===== config.mk =====
export PLATFORM = asap7
export DESIGN_NAME = cbud_param
export DESIGN_NICKNAME = d
export VERILOG_FILES = /design/src/rtl/cbud_param.sv
export SDC_FILE = /design/constraint.sdc
export NUM_CORES = 1
export LEC_CHECK = 0
export BUFFER_PORTS_ARGS = -buffer_cell BUFx2_ASAP7_75t_R
export CAP_MARGIN = 20
export CORE_UTILIZATION = 25
export CORNER = TC
export CTS_CLUSTER_DIAMETER = 20
export CTS_CLUSTER_SIZE = 20
export DETAILED_ROUTE_END_ITERATION = 7
export PLACE_DENSITY = 0.6
export RECOVER_POWER = 25
export SYNTH_ARGS = -nofsm -noshare
export SYNTH_HDL_FRONTEND = slang
export SYNTH_SLANG_ARGS = --single-unit

===== constraint.sdc =====
# times in ps, capacitances in fF
create_clock -name CLK -period 510 [get_ports CLK]
set_input_delay 25.5 -clock CLK [delete_from_list [all_inputs] [get_ports CLK]]
set_output_delay 25.5 -clock CLK [all_outputs]
set_load 2 [all_outputs]

===== src/rtl/cbud_param.sv =====
// cbud_param: parametrised up/down counter with terminal-count handling.
// It supports binary wrap, modulo reload and saturate modes.
// There are two outputs at the terminal count:
//   - CAO is a combinational cascade output for ripple chaining.
//   - TC is a registered terminal-count pulse, one cycle late.
// CD clears the counter asynchronously. CS clears it synchronously.

module cbud_param #(
    parameter int               WIDTH     = 8,
    parameter int               MODE      = 0,
    parameter logic [WIDTH-1:0] RESET_VAL = {WIDTH{1'b0}}
) (
    input  logic             CLK,
    input  logic             CD,
    input  logic             CS,
    input  logic             LD,
    input  logic [WIDTH-1:0] D,
    input  logic             EN,
    input  logic             CAI,
    input  logic             DNUP,
    input  logic [WIDTH-1:0] TCU,
    input  logic [WIDTH-1:0] TCD,
    output logic [WIDTH-1:0] Q,
    output logic             CAO,
    output logic             TC
);

    localparam logic [WIDTH-1:0] ONE_C      = {{(WIDTH-1){1'b0}}, 1'b1};
    localparam logic [WIDTH-1:0] ZERO_C     = {WIDTH{1'b0}};
    localparam logic [WIDTH-1:0] ALL_ONES_C = {WIDTH{1'b1}};

    logic [WIDTH-1:0] q_r;
    logic             tc_r;

    logic [WIDTH-1:0] tgt_s;
    logic [WIDTH-1:0] reload_s;
    logic [WIDTH-1:0] step_s;
    logic [WIDTH-1:0] cnt_next_s;
    logic [WIDTH-1:0] q_next_s;
    logic             at_tc_s;
    logic             count_s;
    logic             tc_next_s;

    // Terminal value in the current direction.
    // Binary mode uses the natural wrap points; the other modes use TCU/TCD.
    always_comb begin
        tgt_s = ZERO_C;
        if (MODE == 0) begin
            tgt_s = DNUP ? ZERO_C : ALL_ONES_C;
        end else begin
            tgt_s = DNUP ? TCD : TCU;
        end
    end

    // Opposite bound, used by modulo mode when it reloads at the terminal.
    always_comb begin
        reload_s = DNUP ? TCU : TCD;
    end

    // Plain +/-1 step that wraps modulo 2^WIDTH.
    // Out-of-range values walk through this step until they reach the terminal.
    always_comb begin
        step_s = ZERO_C;
        if (DNUP) begin
            step_s = q_r - ONE_C;
        end else begin
            step_s = q_r + ONE_C;
        end
    end

    // Terminal detect and count qualifier; both feed the cascade output.
    always_comb begin
        at_tc_s = (q_r == tgt_s);
        count_s = CAI && EN;
    end

    // Value taken on a counting edge, selected by the terminal behaviour of MODE.
    always_comb begin
        cnt_next_s = step_s;
        case (MODE)
            0: begin
                cnt_next_s = step_s;
            end
            1: begin
                if (at_tc_s) begin
                    cnt_next_s = reload_s;
                end else begin
                    cnt_next_s = step_s;
                end
            end
            2: begin
                if (at_tc_s) begin
                    cnt_next_s = q_r;
                end else begin
                    cnt_next_s = step_s;
                end
            end
            default: begin
                cnt_next_s = step_s;
            end
        endcase
    end

    // Edge priority: synchronous clear, then load, then count, otherwise hold.
    always_comb begin
        q_next_s  = q_r;
        tc_next_s = 1'b0;
        if (CS) begin
            q_next_s  = RESET_VAL;
            tc_next_s = 1'b0;
        end else if (LD) begin
            q_next_s  = D;
            tc_next_s = 1'b0;
        end else if (count_s) begin
            q_next_s  = cnt_next_s;
            tc_next_s = at_tc_s;
        end else begin
            q_next_s  = q_r;
            tc_next_s = 1'b0;
        end
    end

    // Counter and terminal-count registers.
    // CD clears them immediately, without waiting for a clock edge.
    always_ff @(posedge CLK or posedge CD) begin
        if (CD) begin
            q_r  <= RESET_VAL;
            tc_r <= 1'b0;
        end else begin
            q_r  <= q_next_s;
            tc_r <= tc_next_s;
        end
    end

    assign Q   = q_r;
    assign TC  = tc_r;
    assign CAO = count_s && at_tc_s;

endmodule


## Word-level counts from Yosys, hierarchy flattened

Cells that the tools add are included.

- Flip-flop bits (word level): 9
- Output and inout bits: 10
- Logic and storage cells: 16

- $add $sub $neg: 2
- Equality and inequality tests: 1
- Mux-type cells: 8
- Reductions and logical operators: 3

Operators with widths:

| cell | count |
|---|---|
| 8-bit 2-to-1 mux | 5 |
| 8-bit by 1-bit adder with 8-bit output, second input constant | 1 |
| 8-bit == test | 1 |
| 8-bit by 1-bit subtractor with 8-bit output, second input constant | 1 |
| 1-bit 2-to-1 mux | 3 |
| 3-bit nonzero test | 1 |
| 1-bit logical AND | 2 |

## Depth between registers and ports, before layout

Gate-level depths: netlist of run 1.

- Word-level depth: 5
- Gate-level depth with buffers: 7

## Worst setup path after synthesis of run 1

Ideal clock, no wire load.

- Kind: register -> register
- Start: register q_r[0] (netlist: Q[0])
- End: register q_r[2] (netlist: Q[2])
- Arrival: 269.5 ps
- Data required time: 501.3 ps
- Path slack: 231.8 ps
- Cell stages (with the launch flop): 7
- Path buffers: 0
- Path through: DFFASRHQNx1 INVx1 FAx1 XOR2x2 XNOR2x2 AO21x1 AO32x1

- Word-level cells in the longest chain between the ends: 5

Ends and longest elaborated chain:

| what | RTL line | source |
|---|---|---|
| start: declaration | 32 | `logic [WIDTH-1:0] q_r;` |
| start signal: assignment | 130 | `q_r <= q_next_s;` |
| 8-bit by 1-bit adder with 8-bit output / 8-bit by 1-bit subtractor with 8-bit output (equally long branches) | 67, 65 |  |
| 8-bit 2-to-1 mux * | 64 | `if (DNUP) begin` |
| 8-bit 2-to-1 mux * | 114 | `end else if (count_s) begin` |
| 8-bit 2-to-1 mux * | 111 | `end else if (LD) begin` |
| 8-bit 2-to-1 mux * | 108 | `if (CS) begin` |

Mark *: on every way between the ends. The rest lies on a longest branch, timed or not. The select of a mux whose other input is x is not followed.
A chain may end at the register's enable or synchronous reset.

## Worst setup path in the final report of run 1

- Start: register q_r[0] (netlist: Q[0])
- End: register q_r[6] (netlist: Q[6])

Same word-level chain as after synthesis.

==> results of run 1 <==
[worst reg2reg max path, stage by stage (launching register included)]
cell	delay (ps)
DFFASRHQNx1	75
INVx1	28
FAx1	53
OR4x1	33
AO21x1	19
OA21x2	24
XNOR2x1	22
AO21x1	19
[how the worst min path moves through the flow]
stage / to / slack [ps]
global placement: TC / 45
detailed placement: TC / 47
finish: Q[3] / 1
floorplan: Q[0] / 23
CTS: TC / 2
global route: TC / 2
[synth_stat cells, drive strengths merged]
| library cell | n | area (um^2) |
|---|---|---|
| INV | 15 | 0.656 |
| AO21 | 10 | 0.875 |
| DFFASRHQN | 9 | 3.41 |
| AO32 | 8 | 0.933 |
| XNOR2 | 8 | 1.31 |
| AND2 | 7 | 0.671 |
| AND4 | 5 | 0.510 |
| BUF | 4 | 0.394 |
| NAND2 | 4 | 0.350 |
| OA21 | 4 | 0.408 |
| OR4 | 4 | 0.408 |
| NOR2 | 2 | 0.175 |
| OR3 | 2 | 0.175 |
| AND3 | 1 | 0.0875 |
| AOI221 | 1 | 0.204 |
| FA | 1 | 0.204 |
| OA211 | 1 | 0.117 |
| TIEHI | 1 | 0.0437 |
| XOR2 | 1 | 0.160 |
[flip-flops by register name, summed over array words and instances (netlist names)]
signal  count
Q           8
TC          1
[stage by stage]
| stage | cell area, um^2 | power (W) |
|---|---|---|
| 4_1_cts | 14.5 | 0.0000603 |
| 2_1_floorplan | 11.4 | 0.0000402 |
| 6_report | 14.5 | 0.0000600 |
| 3_3_place_gp | 14.2 | 0.0000447 |
| 5_1_grt | 14.5 | 0.0000627 |
| 3_5_place_dp | 14.2 | 0.0000450 |
[routing by layer]
metal  GRT usage  vias to the layer above  part of all wire
M1             -                      356                 -
M2        0.0882                      481              0.36
M3        0.0805                       65              0.47
M4        0.0120                       17             0.084
M5        0.0262                        0             0.076
M6             0                        0                 0
M7             0                        -                 0
[power by group through the flow]
stage               clock [W]  combinational (W)  sequential (W)
finish              0.0000154          0.0000259       0.0000187
global route        0.0000167          0.0000272       0.0000189
CTS                 0.0000156          0.0000260       0.0000187
detailed placement          0          0.0000260       0.0000191
global placement            0          0.0000257       0.0000191
floorplan                   0          0.0000223       0.0000179
[logic make-up (layout without fill, tap and decap cells)]
logic type,count (synthesis),count (layout)
DFF,9,9
AOI/OAI and AO/OA,24,24
other,1,9
buffers and inverters,19,43
and+or+nand+nor,25,25
adders and majority gates,1,1
xor gates and xnor gates,9,9
[final cells by class]
class                      instances  area (um^2)
fill                             229         28.2
clock buffer                       4        0.292
inverter                          15        0.656
tie                                9        0.394
timing repair buffer              24         1.75
sequential                         9         3.41
tap                               48         1.40
multi-input combinational         59         6.59
==> run_results.csv, run 1 <==
group,metric,value,unit
status,status,"finished, final reports clean",
timing,finalCriticalPeriod,289,ps
floorplanning,dieArea,75.0,um^2
finish,final_common_cell,"BUFx2",
floorplanning,die_w,8.66,um
timing,worst_pin_slew,89.9,ps
routing,ant_nets,0,
routing,route.m4.wl,21,um
placement,port-buffer-count,24,
finish,diodes,0,
finish,fin_nets,153,
floorplanning,coreArea,42.7,um^2
synth,synth-simple-area-share,0.214,
synth,netlist_instances,88,
timing,grt_setup_unrepaired,"false",
global_routing,grt_pass1_wl,400,um
global_routing,grt_pass1_vias,894,
setup_path,reg2reg_to,"Q[6]",
clock_tree,cts_setup_buffers,0,
timing,fin_crit_sh,0.566,
clock_tree,path_clk_slew,19,ps
clock_tree,clock_path_buffers,2,
timing,drv_slew,0,
clock_tree,cts_root_buffer,"BUFx2",
power_and_ir_drop,power.leakage,9.47,nW
setup_path,crit_fanout,6,
clock_tree,cts_resized,0,
setup_path,r2r_setup_slack,221,ps
timing,fin_ws,221,ps
global_routing,grt_use_total,0.0423,
finish,final_util,0.339,
floorplanning,io_pins,41,
hold_path,hp-class,"input port to async pin",
routing,finalWirelength,251,um
power_and_ir_drop,vdd_drop_max,748,uV
synth,ys_types,23,
placement,place_congestion,0.473,
finish,final_cells,168,
synth,synth_fa_ha_area_frac,0.0184,
routing,dr.pass1.iters,4,
finish,layout_common_cells,"BUFx2, INVx1, AO21x1, DFFASRHQNx1, TIEHIx1",
setup_path,crit_slowest_cell,"DFFASRHQNx1",
power_and_ir_drop,pwr-share-comb,0.432,
setup_path,crit_path_max_incr_delay,75,ps
clock_tree,cts_tree,"built",
setup_path,crit_family,"flip-flops",
power_and_ir_drop,p_per_area,4140,nW/um^2
setup_path,crit_required,533,ps
placement,dp.cells,164,
clock_tree,htreeDepth,1,
run,maxCapViolCount,0,
setup_path,path_cells,"INVx1 > FAx1 > OR4x1 > AO21x1 > OA21x2 > XNOR2x1 > AO21x1",
routing,wl_m2,91,um
synth,yosysWarnings,1,
floorplanning,rows,24,
floorplanning,die_y,8.66,um
timing,slew_headroom,0.719,
setup_path,cp_num_buf_inv,1,
setup_path,endpoint_kind,"flip-flop",
clock_tree,clk_latency,39,ps
setup_path,startpoint,"Q[0]",
timing,skew,2.79,ps
setup_path,crit_type,"flip-flop to flip-flop",
synth,ys_ff_latch,9,
timing,hold_viol_final,0,
setup_path,start_kind,"flip-flop",
setup_path,cpMostUsedCell,"AO21x1",
setup_path,worst-path-stages,7,
finish,synthToLayoutAreaGrowth,30.6,%
power_and_ir_drop,seqPwrFrac,0.312,
setup_path,regToRegStartpoint,"Q[0]",
synth,synth_area_per_cell,0.126,um^2
power_and_ir_drop,clock_power_share,0.256,
synth,synth_xor_area_frac,0.133,
global_routing,gr-total-overflow,0,
timing,tns,0,ps
clock_tree,cts_sinks,9,
synth,synth_area,11.1,um^2
power_and_ir_drop,p_sw,0.0000220,W
timing,setup_viol,0,
global_routing,grt_max_degree,12,
setup_path,cp.arrival,311,ps
synth,synth_comb_area_leader,"compound AO/OA/AOI/OAI gates",
routing,wl_m3,119,um
timing,max_freq,3470,MHz
routing,drtIter0Drc,35,
placement,pre_cts_slack,223,ps
clock_tree,cts-hold-fix-buffers,0,
synth,synth_compound_area_frac,0.229,
routing,via_count,919,
finish,drive_above_1_share,0.392,
setup_path,reg2reg_depth,7,
timing,whs,1.35,ps
floorplanning,start_util,0.260,
synth,yosysSeqAreaShare,0.307,
clock_tree,cts_made_buffers,3,
routing,drc,0,
power_and_ir_drop,switching_share,0.367,
placement,hpwl,197,um
routing,wl_per_cell,1.49,um
power_and_ir_drop,p_int,0.0000380,W
setup_path,critical_path.endpoint,"Q[6]",
routing,viasPerCell,5.47,
Note: power is estimated with default switching activity, not from simulation.
==> inputs of run 2 (changes only) <==
clock period = 270 ps   (was 510 ps; I/O delays follow)
==> run 2 against run 1 <==
Against the previous run: flip-flop and latch count did not move; sequential share of layout area fell by 1.3 points; design area rose by 5.6%; sequential power rose by 82%; via count rose by 3.3%; largest power group unchanged.
==> run_results.csv, run 2 (same netlist as run 1, synthesis figures left out) <==
group,metric,value,unit
routing,wl_m2,95,um
timing,max_freq,3820,MHz
routing,viasPerCell,5.36,
global_routing,grt_max_degree,11,
floorplanning,die_y,8.66,um
clock_tree,cts_sinks,9,
floorplanning,die_w,8.66,um
timing,fin_crit_sh,0.970,
placement,pre_cts_slack,11.8,ps
run,maxCapViolCount,0,
timing,worst_pin_slew,88.2,ps
floorplanning,start_util,0.260,
timing,setup_viol,0,
clock_tree,path_clk_slew,19,ps
power_and_ir_drop,p_per_area,7730,nW/um^2
clock_tree,cts_tree,"built",
clock_tree,clock_path_buffers,2,
timing,hold_viol_final,0,
global_routing,grt_use_total,0.0430,
finish,final_common_cell,"BUFx2",
routing,dr.pass1.iters,3,
timing,drv_slew,0,
timing,grt_setup_unrepaired,"true",
routing,ant_nets,0,
finish,final_util,0.359,
finish,layout_common_cells,"BUFx2, INVx1, AO21x1",
routing,drtIter0Drc,58,
global_routing,gr-total-overflow,0,
placement,place_congestion,0.473,
finish,fin_nets,162,
finish,largest_reg_flops,8,
placement,port-buffer-count,24,
finish,diodes,0,
setup_path,crit_required,294,ps
timing,whs,4.51,ps
routing,wl_per_cell,1.44,um
floorplanning,io_pins,41,
placement,hpwl,198,um
finish,drive_above_1_share,0.450,
power_and_ir_drop,vdd_drop_max,1240,uV
hold_path,hp-class,"input port to async pin",
timing,fin_ws,7.99,ps
floorplanning,coreArea,42.7,um^2
routing,drc,0,
finish,synthToLayoutAreaGrowth,38.0,%
timing,skew,2.02,ps
clock_tree,cts_root_buffer,"BUFx2",
setup_path,start_kind,"flip-flop",
routing,via_count,949,
clock_tree,htreeDepth,1,
setup_path,endpoint_kind,"flip-flop",
floorplanning,dieArea,75.0,um^2
floorplanning,rows,24,
finish,final_cells,177,
timing,finalCriticalPeriod,262,ps
placement,dp.cells,168,
setup_path,crit_type,"flip-flop to flip-flop",
routing,wl_m3,123,um
power_and_ir_drop,power.leakage,10.9,nW
global_routing,grt_pass1_wl,408,um
routing,route.m4.wl,18,um
routing,finalWirelength,255,um
global_routing,grt_pass1_vias,927,
timing,tns,0,ps
clock_tree,clk_latency,40,ps
timing,slew_headroom,0.724,
clock_tree,cts_made_buffers,3,
status,status,"finished, final reports clean",
setup_path,crit_fanout,5,
setup_path,cp.arrival,286,ps
-- run 2: cell types whose count changed in the layout (fill, tap and decap cells not counted), sizes merged --
cell / change
BUF: +9
-- run 2: critical path: stages, from the launching register on --
cell and delay, ps:
DFFASRHQNx1 65, INVx2 17, FAx1 50, AND4x1 39, INVx1 8, AND2x2 20, XNOR2x2 28, AO21x1 18
-- run 2: timing repair --
item / 4_1_cts / 5_1_grt
setup buffers: 0 / 4
resized for setup: 0 / 1
hold buffers: 1 / 0
setup endpoints to repair: 0 / 3
endpoints found under the hold margin: 9 / 0
-- run 2: power by group --
| part | switching (W) | leakage, nW | internal [W] |
|---|---|---|---|
| Sequential | 0.00000383 | 1.39 | 0.0000301 |
| Clock | 0.0000152 | 0.273 | 0.0000150 |
| Combinational | 0.0000244 | 9.21 | 0.0000297 |
-- run 2: per-stage QoR --
stage | power, W | cell area (um^2)
after floorplan | 0.0000761 | 11.5
after global placement | 0.0000869 | 14.6
after detailed placement | 0.0000874 | 14.6
after CTS | 0.000117 | 14.9
after global routing | 0.000123 | 15.3
final | 0.000118 | 15.3
-- run 2: final timing paths --
check / startpoint / end / slack, ps / depth (start not counted)
max: Q[1] / Q[4] / 8 / 7
min: CD / TC / 5 / 3
max reg2reg: Q[1] / Q[4] / 8 / 7
min reg2reg: Q[1] / Q[1] / 86 / 2
max in group asynchronous: CD / Q[5] / 244 / 3
min in group CLK: D[7] / Q[7] / 14 / 3
-- run 2: final cells by class --
cell class              instances  area (um^2)
tie cells                       9        0.394
clock buffers                   4        0.292
repair buffers                 33         2.54
multi-input cells              59         6.59
fillers                       212         27.4
well taps                      48         1.40
inverters                      15        0.685
flip-flops and latches          9         3.41
-- run 2: per-layer routing --
metal / GRT usage / vias up / part of all wire
M3: 0.0771 / 49 / 0.48
M4: 0.0103 / 16 / 0.071
M2: 0.0948 / 510 / 0.37
M1: - / 374 / -
M7: 0 / - / 0
M5: 0.0291 / 0 / 0.063
M6: 0 / 0 / 0
==> inputs of run 3 (changes only) <==
ABC_AREA = 1   (was default)
PLACE_DENSITY = 0.59   (was 0.6)
==> run 3 against run 2 <==
Against the previous run: non-clock buffer count is 1 lower; clock power is 2% lower; via count is 12% higher; flip-flop and latch count stayed put; combinational power is 39% higher; core utilization is 1.4 points lower; die area is 16% higher; critical path type is now flip-flop to output port; highest routed layer unchanged.
==> run_results.csv, run 3 <==
group,metric,value,unit
floorplanning,dieArea,87.1,um^2
placement,dp.cells,197,
synth,ys_ff_latch,9,
floorplanning,die_w,9.33,um
timing,slew_headroom,0.743,
finish,synthToLayoutAreaGrowth,31.1,%
routing,finalWirelength,280,um
synth,synth_area_leader_cell,"DFFASRHQNx1",
power_and_ir_drop,switching_share,0.429,
routing,dr.pass1.iters,3,
synth,async_reset_ff_frac,1.00,
routing,wl_m2,110,um
floorplanning,io_pins,41,
finish,drive_above_1_share,0.379,
setup_path,start_kind,"flip-flop",
routing,wl_m3,132,um
floorplanning,start_util,0.263,
clock_tree,cts_root_buffer,"BUFx2",
timing,hold_viol_final,0,
synth,synth_area_per_cell,0.120,um^2
timing,max_freq,3870,MHz
synth,synthMostInstantiatedCell,"INVx1",
setup_path,endpoint_kind,"output port",
setup_path,crit_required,257,ps
clock_tree,htreeDepth,1,
global_routing,grt_pass1_wl,459,um
placement,hpwl,230,um
routing,viasPerCell,5.19,
setup_path,cp_num_buf_inv,1,
power_and_ir_drop,power,0.000140,W
synth,synth_top_area_share,0.254,
clock_tree,clock_path_buffers,2,
global_routing,grt_pass1_vias,1062,
routing,drtIter0Drc,7,
status,status,"finished, final reports clean",
run,maxCapViolCount,0,
placement,place_congestion,0.512,
clock_tree,cts_tree,"built",
power_and_ir_drop,power.leakage,11.7,nW
power_and_ir_drop,p_sw,0.0000602,W
power_and_ir_drop,p_int,0.0000800,W
finish,final_common_cell,"BUFx2",
synth,yosysSeqAreaShare,0.254,
setup_path,crit_slowest_cell,"DFFASRHQNx1",
power_and_ir_drop,clock_power_share,0.210,
global_routing,grt_max_degree,12,
finish,final_cells,205,
power_and_ir_drop,vdd_drop_max,1460,uV
finish,fill_cells,270,
routing,drc,0,
power_and_ir_drop,p_per_area,7960,nW/um^2
synth,netlist_instances,112,
placement,port-buffer-count,24,
clock_tree,clk_latency,39,ps
global_routing,gr-total-overflow,0,
clock_tree,cts_made_buffers,3,
global_routing,grt_use_total,0.0420,
timing,setup_viol,0,
routing,wl_per_cell,1.37,um
global_routing,grt.busiest_layer,"M2",
clock_tree,path_clk_slew,19,ps
timing,skew,2.37,ps
global_routing,use_m2,0.0875,
finish,fin_nets,186,
finish,multi_input_area,8.59,um^2
timing,finalCriticalPeriod,258,ps
power_and_ir_drop,pwr-share-comb,0.536,
finish,layout_common_cells,"BUFx2, INVx1, NAND2x1, OAI21x1",
finish,regArea,3.41,um^2
finish,diodes,0,
setup_path,crit_path_max_incr_delay,69,ps
synth,yosys-top-cells-area,"DFFASRHQNx1, NAND2x1, OAI21x1",
power_and_ir_drop,seqPwrFrac,0.254,
synth,synth_ff_type,"DFFASRHQNx1",
timing,fin_crit_sh,0.956,
global_routing,use_m3,0.0832,
floorplanning,coreArea,51.2,um^2
synth,ys_types,25,
clock_tree,cts_sinks,9,
setup_path,crit_family,"flip-flops",
routing,via_count,1063,
timing,whs,5.63,ps
setup_path,path_cells,"XOR2x2 > OR4x1 > AOI211x1 > BUFx2",
hold_path,hp-class,"input port to async pin",
global_routing,use_m4,0.0155,
timing,grt_setup_unrepaired,"false",
setup_path,crit_type,"flip-flop to output port",
setup_path,crit_fanout,4,
timing,tns,0,ps
routing,route.m4.wl,19,um
timing,drv_slew,0,
synth,synth_common_cells,"INVx1, NAND2x1, OAI21x1",
finish,largest_reg_flops,8,
floorplanning,rows,26,
setup_path,cp.arrival,245,ps
timing,worst_pin_slew,82.2,ps
synth,synth_area,13.4,um^2
routing,ant_nets,0,
synth,yosysWarnings,1,
floorplanning,die_y,9.33,um
[run 3: changes by cell type after synthesis, moves of 5 or more]
cell,change
AND4x1,-5
OAI21x1,+11
AO32x1,-5
NAND2x1,+12
INVx1,+5
NOR2x1,+6
[run 3: what timing repair did]
action                                  CTS  global route
endpoints found under the hold margin    10             0
endpoints found under the setup margin    1             1
hold buffers                              2             0
setup buffers                             1             1
pin swaps                                 0             0
resized for setup                         0             1
[run 3: metal layers]
metal / vias up / part of all wire
M7: - / 0
M6: 0 / 0
M5: 0 / 0.064
M4: 21 / 0.068
M3: 50 / 0.47
M2: 570 / 0.39
M1: 422 / -
[run 3: logic make-up (layout without fill, tap and decap cells)]
logic type	after synthesis	in the layout	synth area share
AO/OA/AOI/OAI	31	31	0.254
other	1	9	0.00325
adder cells (fa/ha/maj)	1	1	0.0152
buffers and inverters	25	58	0.104
XOR/XNOR	9	9	0.110
AND/OR/NAND/NOR	36	36	0.260
flip-flops	9	9	0.254
[run 3: worst paths after layout]
| check | startpoint | endpoint | slack [ps] | depth (start not counted) |
|---|---|---|---|---|
| min in group CLK | LD | Q[4] | 8 | 3 |
| min | CD | TC | 6 | 3 |
| max | Q[6] | CAO | 12 | 4 |
| max in group asynchronous | CD | Q[7] | 243 | 3 |
| max reg2reg | Q[1] | Q[6] | 15 | 8 |
| min reg2reg | Q[6] | Q[6] | 86 | 3 |
[run 3: cell type report]
| class | count | share of cell area |
|---|---|---|
| tap | 52 | 0.0860 |
| tie | 9 | 0.0223 |
| timing repair buffer | 32 | 0.137 |
| clock buffer | 4 | 0.0165 |
| sequential | 9 | 0.194 |
| inverter | 22 | 0.0571 |
| multi-input combinational | 77 | 0.487 |
[run 3: power by group through the flow]
stage               clock network (W)  registers, W  logic [W]
global placement                    0     0.0000367  0.0000726
floorplan                           0     0.0000364  0.0000595
finish                      0.0000295     0.0000356  0.0000752
global route                0.0000314     0.0000358  0.0000791
CTS                         0.0000302     0.0000355  0.0000747
detailed placement                  0     0.0000366  0.0000728
[run 3: through the flow]
step                instance area [um^2]   util  setup slack (ps)
finish                              17.6  0.344              11.9
global route                        17.6  0.344              1.01
CTS                                 17.5  0.342              6.70
detailed placement                  17.0  0.332              12.2
global placement                    17.0  0.332              12.6
floorplan                           13.8      -              6.35
[run 3: worst min-delay path: stages]
cell and delay, ps:
BUFx2 15, BUFx2 17, INVx1 35
